## src/rtl/traffic_pkg.sv

```systemverilog
// Shared lamp codes, phase codes and default dwell constants for the intersection controller.
// Pure declarations; no timing or flow-control behaviour.
package traffic_pkg;

  localparam logic [1:0] RED    = 2'd0;
  localparam logic [1:0] YELLOW = 2'd1;
  localparam logic [1:0] GREEN  = 2'd2;

  typedef enum logic [2:0] {
    HG = 3'd0,
    HY = 3'd1,
    AR = 3'd2,
    CG = 3'd3,
    CY = 3'd4,
    PW = 3'd5
  } phase_t;

  localparam int DEF_Y2R_DELAY = 3;
  localparam int DEF_R2G_DELAY = 2;
  localparam int DEF_MIN_GREEN = 8;
  localparam int DEF_MAX_CNTRY = 10;
  localparam int DEF_PED_WALK  = 6;
  localparam int DEF_CNT_W     = 4;

  function automatic logic [1:0] hwy_lamp(input phase_t p);
    case (p)
      HG:      return GREEN;
      HY:      return YELLOW;
      default: return RED;
    endcase
  endfunction

  function automatic logic [1:0] cntry_lamp(input phase_t p);
    case (p)
      CG:      return GREEN;
      CY:      return YELLOW;
      default: return RED;
    endcase
  endfunction

endpackage

```

## src/rtl/phase_timer.sv

```systemverilog
// Saturating dwell counter: clears on reset or restart, otherwise counts up and holds at all-ones.
// Count visible the cycle after each edge; no flow control.
module phase_timer #(
  parameter int CNT_W = 4
) (
  input  logic             clock,
  input  logic             clear_n,
  input  logic             restart,
  output logic [CNT_W-1:0] t
);

  logic [CNT_W-1:0] r_t;

  always_ff @(posedge clock) begin
    if (!clear_n) begin
      r_t <= '0;
    end else if (restart) begin
      r_t <= '0;
    end else if (r_t != '1) begin
      r_t <= r_t + 1'b1;
    end
  end

  assign t = r_t;

endmodule

```

## src/rtl/traffic_phase_arbiter.sv

```systemverilog
// Counter-timed highway/country/pedestrian phase arbiter with emergency preempt to highway green.
// Moore outputs from registered phase and ped_wait; requests are held off only by dwell timers.
module traffic_phase_arbiter
  import traffic_pkg::*;
#(
  parameter int Y2R_DELAY = DEF_Y2R_DELAY,
  parameter int R2G_DELAY = DEF_R2G_DELAY,
  parameter int MIN_GREEN = DEF_MIN_GREEN,
  parameter int MAX_CNTRY = DEF_MAX_CNTRY,
  parameter int PED_WALK  = DEF_PED_WALK,
  parameter int CNT_W     = DEF_CNT_W
) (
  input  logic       clock,
  input  logic       clear_n,
  input  logic       x,
  input  logic       ped_req,
  input  logic       emg,
  output logic [1:0] hwy,
  output logic [1:0] cntry,
  output logic       walk,
  output logic       ped_wait,
  output logic [2:0] phase
);

  localparam logic [CNT_W-1:0] Y2R_LAST  = CNT_W'(Y2R_DELAY - 1);
  localparam logic [CNT_W-1:0] R2G_LAST  = CNT_W'(R2G_DELAY - 1);
  localparam logic [CNT_W-1:0] MING_LAST = CNT_W'(MIN_GREEN - 1);
  localparam logic [CNT_W-1:0] MAXC_LAST = CNT_W'(MAX_CNTRY - 1);
  localparam logic [CNT_W-1:0] WALK_LAST = CNT_W'(PED_WALK - 1);

  phase_t           r_state;
  phase_t           r_tgt;
  logic             r_ped_wait;
  phase_t           w_nxt;
  phase_t           w_nxt_tgt;
  logic             w_restart;
  logic [CNT_W-1:0] w_t;

  phase_timer #(.CNT_W(CNT_W)) u_timer (
    .clock   (clock),
    .clear_n (clear_n),
    .restart (w_restart),
    .t       (w_t)
  );

  // Next phase is combinational so the timer restarts on the same edge the phase changes.
  always_comb begin
    w_nxt     = r_state;
    w_nxt_tgt = r_tgt;
    case (r_state)
      HG: if (!emg && (w_t >= MING_LAST) && (r_ped_wait || x)) begin
        w_nxt     = HY;
        w_nxt_tgt = r_ped_wait ? PW : CG;
      end
      HY: if (w_t == Y2R_LAST) w_nxt = AR;
      AR: if (w_t == R2G_LAST) w_nxt = emg ? HG : r_tgt;
      CG: if (!x || (w_t == MAXC_LAST) || emg) begin
        w_nxt     = CY;
        w_nxt_tgt = HG;
      end
      CY: if (w_t == Y2R_LAST) begin
        w_nxt     = AR;
        w_nxt_tgt = HG;
      end
      PW: if ((w_t == WALK_LAST) || emg) begin
        w_nxt     = AR;
        w_nxt_tgt = HG;
      end
      default: w_nxt = HG;
    endcase
    w_restart = (w_nxt != r_state);
  end

  always_ff @(posedge clock) begin
    if (!clear_n) begin
      r_state    <= HG;
      r_tgt      <= HG;
      r_ped_wait <= 1'b0;
    end else begin
      r_state <= w_nxt;
      r_tgt   <= w_nxt_tgt;
      // Entering WALK serves the request; that clear outranks a same-edge press.
      if ((w_nxt == PW) && (r_state != PW)) begin
        r_ped_wait <= 1'b0;
      end else if (ped_req && (r_state != PW)) begin
        r_ped_wait <= 1'b1;
      end
    end
  end

  assign hwy      = hwy_lamp(r_state);
  assign cntry    = cntry_lamp(r_state);
  assign walk     = (r_state == PW);
  assign ped_wait = r_ped_wait;
  assign phase    = r_state;

endmodule
```

## config.mk

```make
export PLATFORM = asap7
export DESIGN_NAME = traffic_phase_arbiter
export DESIGN_NICKNAME = d
export VERILOG_FILES = /design/src/rtl/traffic_pkg.sv /design/src/rtl/phase_timer.sv /design/src/rtl/traffic_phase_arbiter.sv
export SDC_FILE = /design/constraint.sdc
export NUM_CORES = 1
export LEC_CHECK = 0
export BUFFER_PORTS_ARGS = -buffer_cell BUFx2_ASAP7_75t_R
export CAP_MARGIN = 10
export CORE_AREA = 1 1 6.4 6.6
export CORNER = TC
export CTS_BUF_LIST = BUFx8_ASAP7_75t_R
export CTS_CLUSTER_DIAMETER = 20
export DETAILED_ROUTE_END_ITERATION = 10
export DIE_AREA = 0 0 7.4 7.6
export PLACE_DENSITY = 0.62
export SLEW_MARGIN = 25
export SYNTH_ARGS = -nofsm -noshare
export SYNTH_HDL_FRONTEND = slang
export SYNTH_SLANG_ARGS = --single-unit
export TNS_END_PERCENT = 10
```

## constraint.sdc

```tcl
# times in ps, capacitances in fF
create_clock -name clock -period 320 [get_ports clock]
set_input_delay 64 -clock clock [delete_from_list [all_inputs] [get_ports clock]]
set_output_delay 64 -clock clock [all_outputs]
set_load 2 [all_outputs]
```

==> results.cfg, run 1 <==
[clocking]
cts_root_buf = BUFx8
cts_buffer_depth = 2
cts_sinks = 11
clk_pin_slew_ps = 12
cts-hold-fix-buffers = 0
h-tree-depth = 1
numCtsBuffers = 3
clkLatencyLatePin_ps = 43
cts_resized = 0
cts_setup_buffers = 0
cts_tree = done

[placed_design]
io_buffers = 13
post-place-cells = 142
gp_congestion = 0.493
dp_slack_ps = 38.9
postPlaceCellArea_um2 = 12.9
dp_hpwl_um = 167

[sta]
tightest_slew_ps = 57.1
finalHoldWorstSlack_ps = 50.9
period_minus_slack_ps = 282
setup_tns_ps = 0
skew_ps = 1.38
setup_viol = 0
setup_slack_ps = 38.4
rsz0062_at_grt = no
fmax_mhz = 3550
hold_viol = 0
maxSlewHeadroom_pct = 82.2
fin_crit_sh_pct = 88.0
drv_slew = 0

[global_routing]
grt_max_degree = 8
grt_util_all_layers_pct = 5.02
grt_overflow_total = 0
first_global_vias = 800
grt_util_m3_pct = 10.0
m4_usage_pct = 2.41
grt_most_used_layer = M2
grt_pass1_wl_um = 346
grt_util_m2_pct = 10.2

[pwr]
power.total_mw = 0.104
power-per-cell-area_nw_per_um2 = 7770
clkPwrFrac_pct = 45.8
p_seq_share_pct = 42.2
p_leak_nw = 13.1
switching_share_pct = 22.5
power_frac_comb_pct = 12.0
p_int_mw = 0.0808
netSwitchingPower_mw = 0.0235
peakVddDrop_mv = 2.92

[layout]
drive_gt1_share_pct = 47.2
final_area_um2 = 13.4
diodes = 0
fin_util_pct = 46.5
nFillCells = 160
nNetsFinal = 112
areaGrowthSynthToFinish_pct = 20.4
fin_cells = 146

[worst_setup_path]
crit_required_ps = 256
end_kind = output pin
worstPathArrival_ps = 218
cp_max_fo = 6
critPathKind = register to output pin
cp-start-kind = register

[run]
max-cap-violations = 0

[die]
rows = 20
dieArea_um2 = 56.2
die_y_um = 7.60
die_width_um = 7.40
start_util_pct = 38.6
fp.coreArea_um2 = 28.9
io_pins = 14

[synthesis]
syn_nets = 96
yosysSeqAreaShare_pct = 28.8
synth-seq-cells = 11
synth_commonest_cells = 11 x AND2x2, 11 x DFFHQNx1, 10 x INVx1
syn_area_um2 = 11.2
syn_avg_cell_area_um2 = 0.123
ys_async_sr_fraction_pct = 0
yosys.cell_types.count = 30
synth_top_area_share_pct = 28.8
synthFlopType = DFFHQNx1
synth_warnings = 1
syn-instance-count = 91
synth_area_leaders = DFFHQNx1 29%, AND2x2 8.6%, OA21x2 5.5%
synth_top_area_cell = DFFHQNx1

[detailed_routing]
wl_um = 210
num_vias = 873
drc = 0
via_per_inst = 5.98
drtAntennaViolNets = 0
drtPass1Iterations = 2
wl_per_cell_um = 1.44
drt_iter0_markers = 2

[status]
status = complete, no violations

[min_path]
hp-class = input port to register
flip-flops by register name, indices dropped and copies added, names as in the netlist:
register	flops
u_timer.t	4
phase	3
r_tgt	3
ped_wait	1
per-layer routing:
layer / vias up / wire (um)
M7: - / 0
M6: 0 / 0
M5: 0 / 7
M4: 13 / 15
M3: 44 / 107
M2: 470 / 80
M1: 346 / -
final cells by class:
| cell class | instances | area, um2 | share of cell area, % |
|---|---|---|---|
| clock buffer | 3 | 0.525 | 3.91 |
| clock inverter | 1 | 0.0437 | 0.326 |
| inverter | 13 | 0.612 | 4.56 |
| multi-input combinational | 62 | 6.66 | 49.6 |
| sequential | 11 | 3.21 | 23.9 |
| tap | 40 | 1.17 | 8.69 |
| timing repair buffer | 16 | 1.21 | 9.01 |
cell families (layout without fill, tap and decap cells):
group / Yosys count / in the layout / share of synthesized area [%]
flip-flops: 11 / 11 / 28.8
AO/OA/AOI/OAI: 24 / 24 / 26.1
AND/OR/NAND/NOR: 38 / 38 / 33.6
buffers and inverters: 18 / 33 / 11.5
worst paths after layout:
check | startpoint | end | slack (ps) | cells past startpoint
worst max-delay path | phase[2] | cntry[1] | 38 | 4
worst min-delay path | clear_n | phase[2] | 51 | 2
worst min register to register | r_tgt[2] | r_tgt[2] | 71 | 2
worst max register to register | u_timer.t[2] | u_timer.t[1] | 42 | 7
power by group through the flow:
stage / sequential, mW / clock, mW / combinational (mW)
2_1_floorplan: 0.0448 / 0 / 0.0105
3_3_place_gp: 0.0451 / 0 / 0.0125
3_5_place_dp: 0.0451 / 0 / 0.0125
4_1_cts: 0.0441 / 0.0483 / 0.0125
5_1_grt: 0.0441 / 0.0499 / 0.0131
6_report: 0.0441 / 0.0477 / 0.0125
layout by cell type (no fill, tap or decap), drive strengths merged:
master / count
NOR2: 5
OA211: 3
OA21: 6
AOI21: 1
NAND2: 5
OA22: 1
OR4: 2
AO31: 1
AOI221: 1
INV: 14
BUF: 19
DFFHQN: 11
OAI22: 2
AND3: 4
AND2: 11
AO32: 2
AO221: 1
OAI21: 2
AO21: 4
OR2: 2
OR5: 1
AND4: 2
OR3: 5
AND5: 1
worst max-delay path: stages, from the launching register on:
cell and delay, ps:
DFFHQNx1 72, INVx2 24, OR3x1 38, INVx1 16, BUFx2 24
Power figures use the tool's default switching activity.
==> run 2: changes to the inputs <==
- CELL_PAD_IN_SITES_DETAIL_PLACEMENT: unset -> 0
- CELL_PAD_IN_SITES_GLOBAL_PLACEMENT: unset -> 1
- PLACE_DENSITY: 0.62 -> 0.75
- clock period: 320 -> 364 ps (I/O delays scaled with it)
==> run 2 against run 1 <==
  * Critical path depth up 2
  * Hold slack better by 9.1 ps
  * Worst setup slack better by 34 ps
  * Clock-buffer cell count unchanged
  * Power down 13%
  * Sequential cell count unchanged
  * Global-route usage up 0.15 points
  * Utilization down 0.91 points
  * Via count down 4.6%
  * Highest routed layer unchanged
  * Sequential share of layout area up 0.48 points
  * Sequential power down 11%
  * Non-clock buffer count down 3
==> results.cfg, run 2 (synthesis results as in run 1) <==
[status]
status = complete, no violations

[die]
rows = 20
fp.coreArea_um2 = 28.9
start_util_pct = 38.6
dieArea_um2 = 56.2
die_width_um = 7.40
io_pins = 14
die_y_um = 7.60

[detailed_routing]
drt_iter0_markers = 6
wl_um = 207
drtAntennaViolNets = 0
dr.max_layer_used = M5
num_vias = 833
wl_m4_um = 12
drc = 0
drtPass1Iterations = 3
wl_per_cell_um = 1.45
wl_m3_um = 107
wirelength_m2_um = 78
via_per_inst = 5.83

[worst_setup_path]
end_kind = register
critical_path.top_delay_family = simple AND/OR/NAND/NOR gates
critPathBufInv = 0
cpPeakStageDelay_ps = 84
worstPathArrival_ps = 330
worstPathCellList = NAND2x2, OR3x1, OR5x1, OA22x2, AND5x2, OA211x2
ff2ff_setup_slack_ps = 72
crit_path_top_delay_cell = DFFHQNx1
cp-start-kind = register
startpoint = u_timer.t[2]
critPathKind = register to register
cp_max_fo = 8
r2r_start = u_timer.t[2]
crit_required_ps = 402

[placed_design]
dp_hpwl_um = 170
io_buffers = 13
gp_congestion = 0.482
dp_slack_ps = 68.7

[min_path]
worstHoldStart = clear_n
hp-class = input port to register

[pwr]
p_leak_nw = 12.5
power.total_mw = 0.0906
peakVddDrop_mv = 3.11
power-per-cell-area_nw_per_um2 = 6880

[clocking]
cts_setup_buffers = 0
clk_pin_slew_ps = 11
cts-hold-fix-buffers = 0
cts_resized = 0
cts_buffer_depth = 2
h-tree-depth = 1
cts_root_buf = BUFx8
numCtsBuffers = 3
cts_tree = done
clkLatencyLatePin_ps = 43
cts_sinks = 11

[sta]
setup_viol = 0
period_minus_slack_ps = 292
maxSlewHeadroom_pct = 74.6
fmax_mhz = 3430
drv_slew = 0
finalHoldWorstSlack_ps = 60.1
hold_viol = 0
setup_slack_ps = 72.0
fin_crit_sh_pct = 80.2
setup_tns_ps = 0
tightest_slew_ps = 81.4
rsz0062_at_grt = no
skew_ps = 1.00

[layout]
nFillCells = 148
final_common_cell = BUFx2
diodes = 0
seqCellArea_um2 = 3.21
most-common-layout-cells = 13 x BUFx2, 11 x INVx1, 11 x AND2x2, 11 x DFFHQNx1, 6 x OA21x2
nNetsFinal = 109
largest_reg_flops = 4
drive_gt1_share_pct = 45.6
multi_input_area_um2 = 6.66
areaGrowthSynthToFinish_pct = 18.0

[run]
max-cap-violations = 0

[global_routing]
first_global_vias = 839
grt_util_all_layers_pct = 5.18
grt_overflow_total = 0
grt_max_degree = 10
grt_pass1_wl_um = 356
-- run 2: changes by cell type in the layout (fill, tap and decap cells not counted) --
cell / change
BUFx3: -3
-- run 2: worst register-to-register path, stage by stage (launching register included) --
cell	delay, ps
DFFHQNx1	84
NAND2x2	16
OR3x1	34
OR5x1	52
OA22x2	33
AND5x2	33
OA211x2	36
-- run 2: cell type report --
| class | count | share of cell area [%] |
|---|---|---|
| clock buffer | 3 | 3.99 |
| clock inverter | 1 | 0.332 |
| inverter | 13 | 4.65 |
| multi-input combinational | 62 | 50.6 |
| sequential | 11 | 24.4 |
| tap | 40 | 8.86 |
| timing repair buffer | 13 | 7.20 |
-- run 2: per-stage QoR --
step | instances | utilization [%] | area, um2
detailed placement | 139 | 43.6 | 12.6
finish | 143 | 45.6 | 13.2
global route | 143 | 45.6 | 13.2
floorplan | 91 | - | 11.2
global placement | 139 | 43.6 | 12.6
CTS | 143 | 45.6 | 13.2
-- run 2: where the power goes --
group          internal, mW  switching [mW]
Sequential           0.0374         0.00180
Combinational       0.00510         0.00524
Clock                0.0283          0.0128
-- run 2: worst paths after layout --
path / end / cells after the start
worst max register to register: u_timer.t[1] / 6
worst min-delay path: phase[2] / 2
worst min register to register: r_tgt[0] / 2
worst max-delay path: u_timer.t[1] / 6
-- run 2: metal layers --
| layer | track usage, % | vias up |
|---|---|---|
| M1 | - | 340 |
| M2 | 9.83 | 445 |
| M3 | 10.7 | 33 |
| M4 | 2.49 | 15 |
| M5 | 2.24 | 0 |
| M6 | 0 | 0 |
| M7 | 0 | - |
==> run 3: changes to the inputs <==
- clock period: 364 -> 293 ps (I/O delays scaled with it)
==> run 3 against run 2 <==
  * Design area up 3.3%
  * Power is 25% higher
  * Highest routed layer unchanged
  * Via count grew 0.84%
  * Largest cell class unchanged
  * Cell count up 3.5%
==> results.cfg, run 3 (synthesis results as in run 1) <==
[detailed_routing]
drt_iter0_markers = 6
num_vias = 840
drtPass1Iterations = 3
via_per_inst = 5.68
wl_um = 211
wl_per_cell_um = 1.43
drtAntennaViolNets = 0
drc = 0

[worst_setup_path]
crit_required_ps = 234
cp-start-kind = register
cp_max_fo = 5
worstPathArrival_ps = 221
end_kind = output pin
startpoint = phase[0]
critPathKind = register to output pin
r2r_start = u_timer.t[1]

[status]
status = complete, no violations

[sta]
fin_crit_sh_pct = 95.4
finalHoldWorstSlack_ps = 44.3
skew_ps = 0.895
setup_viol = 0
maxSlewHeadroom_pct = 82.6
period_minus_slack_ps = 280
hold_viol = 0
fmax_mhz = 3580
setup_tns_ps = 0
setup_slack_ps = 13.4
tightest_slew_ps = 55.7
drv_slew = 0
rsz0062_at_grt = no

[global_routing]
grt_max_degree = 8
grt_pass1_wl_um = 352
grt_overflow_total = 0
grt_util_all_layers_pct = 5.07
first_global_vias = 869

[placed_design]
postPlaceCellArea_um2 = 13.0
gp_congestion = 0.484
dp_hpwl_um = 175
io_buffers = 13
dp_slack_ps = 16.1

[clocking]
cts_buffer_depth = 2
cts_root_buf = BUFx8
cts_setup_buffers = 0
numCtsBuffers = 3
cts-hold-fix-buffers = 0
cts_resized = 0
clk_pin_slew_ps = 11
cts_sinks = 11
clkLatencyLatePin_ps = 42
cts_tree = done
h-tree-depth = 1

[pwr]
power-per-cell-area_nw_per_um2 = 8330
peakVddDrop_mv = 3.75
p_leak_nw = 13.5

[layout]
diodes = 0
areaGrowthSynthToFinish_pct = 22.0
nNetsFinal = 114
final_common_cell = BUFx2
drive_gt1_share_pct = 48.1
largest_reg_flops = 4
nFillCells = 162
final_area_um2 = 13.6
most-common-layout-cells = 13 x BUFx2, 11 x INVx1, 11 x AND2x2, 11 x DFFHQNx1, 6 x OA21x2

[min_path]
hp-class = input port to register
worstHoldStart = clear_n

[die]
io_pins = 14
dieArea_um2 = 56.2
die_width_um = 7.40
rows = 20
start_util_pct = 38.6
die_y_um = 7.60
fp.coreArea_um2 = 28.9

[run]
max-cap-violations = 0
## run 3: area by class of cell
class / count / area (um2) / area share [%]
multi-input cells: 62 / 6.66 / 49.0
flip-flops and latches: 11 / 3.21 / 23.6
repair buffers: 18 / 1.39 / 10.2
well taps: 40 / 1.17 / 8.57
inverters: 13 / 0.612 / 4.50
clock buffers: 3 / 0.525 / 3.86
clock inverters: 1 / 0.0437 / 0.322
## run 3: power breakdown
group,switching (mW),internal [mW]
Combinational,0.00708,0.00665
Sequential,0.00174,0.0464
Clock,0.0162,0.0352
Total,0.0250,0.0883
## run 3: per-stage QoR
| step | instances | utilization, % | total power [mW] |
|---|---|---|---|
| CTS | 148 | 47.1 | 0.114 |
| global route | 148 | 47.1 | 0.116 |
| finish | 148 | 47.1 | 0.113 |
| floorplan | 91 | - | 0.0603 |
| detailed placement | 144 | 45.2 | 0.0630 |
| global placement | 144 | 45.2 | 0.0630 |
## run 3: critical path, stage by stage, from the launching register on
cell,delay [ps]
DFFHQNx1,59
BUFx3,28
INVx2,13
AND3x1,31
BUFx3,24
BUFx2,22
## run 3: per-layer routing
layer	track usage, %	part of all wire, %	vias up	wire, um
M1	-	-	350	-
M2	9.35	36	432	77
M3	10.8	51	39	107
M4	1.79	6.2	19	13
M5	2.69	6.2	0	13
M6	0	0	0	0
M7	0	0	-	0
## run 3: final timing paths
path,end,slack (ps),cells past startpoint
setup reg to reg,u_timer.t[1],21,6
hold / removal,phase[2],44,2
hold reg to reg,r_tgt[2],71,2
setup / recovery,walk,13,5
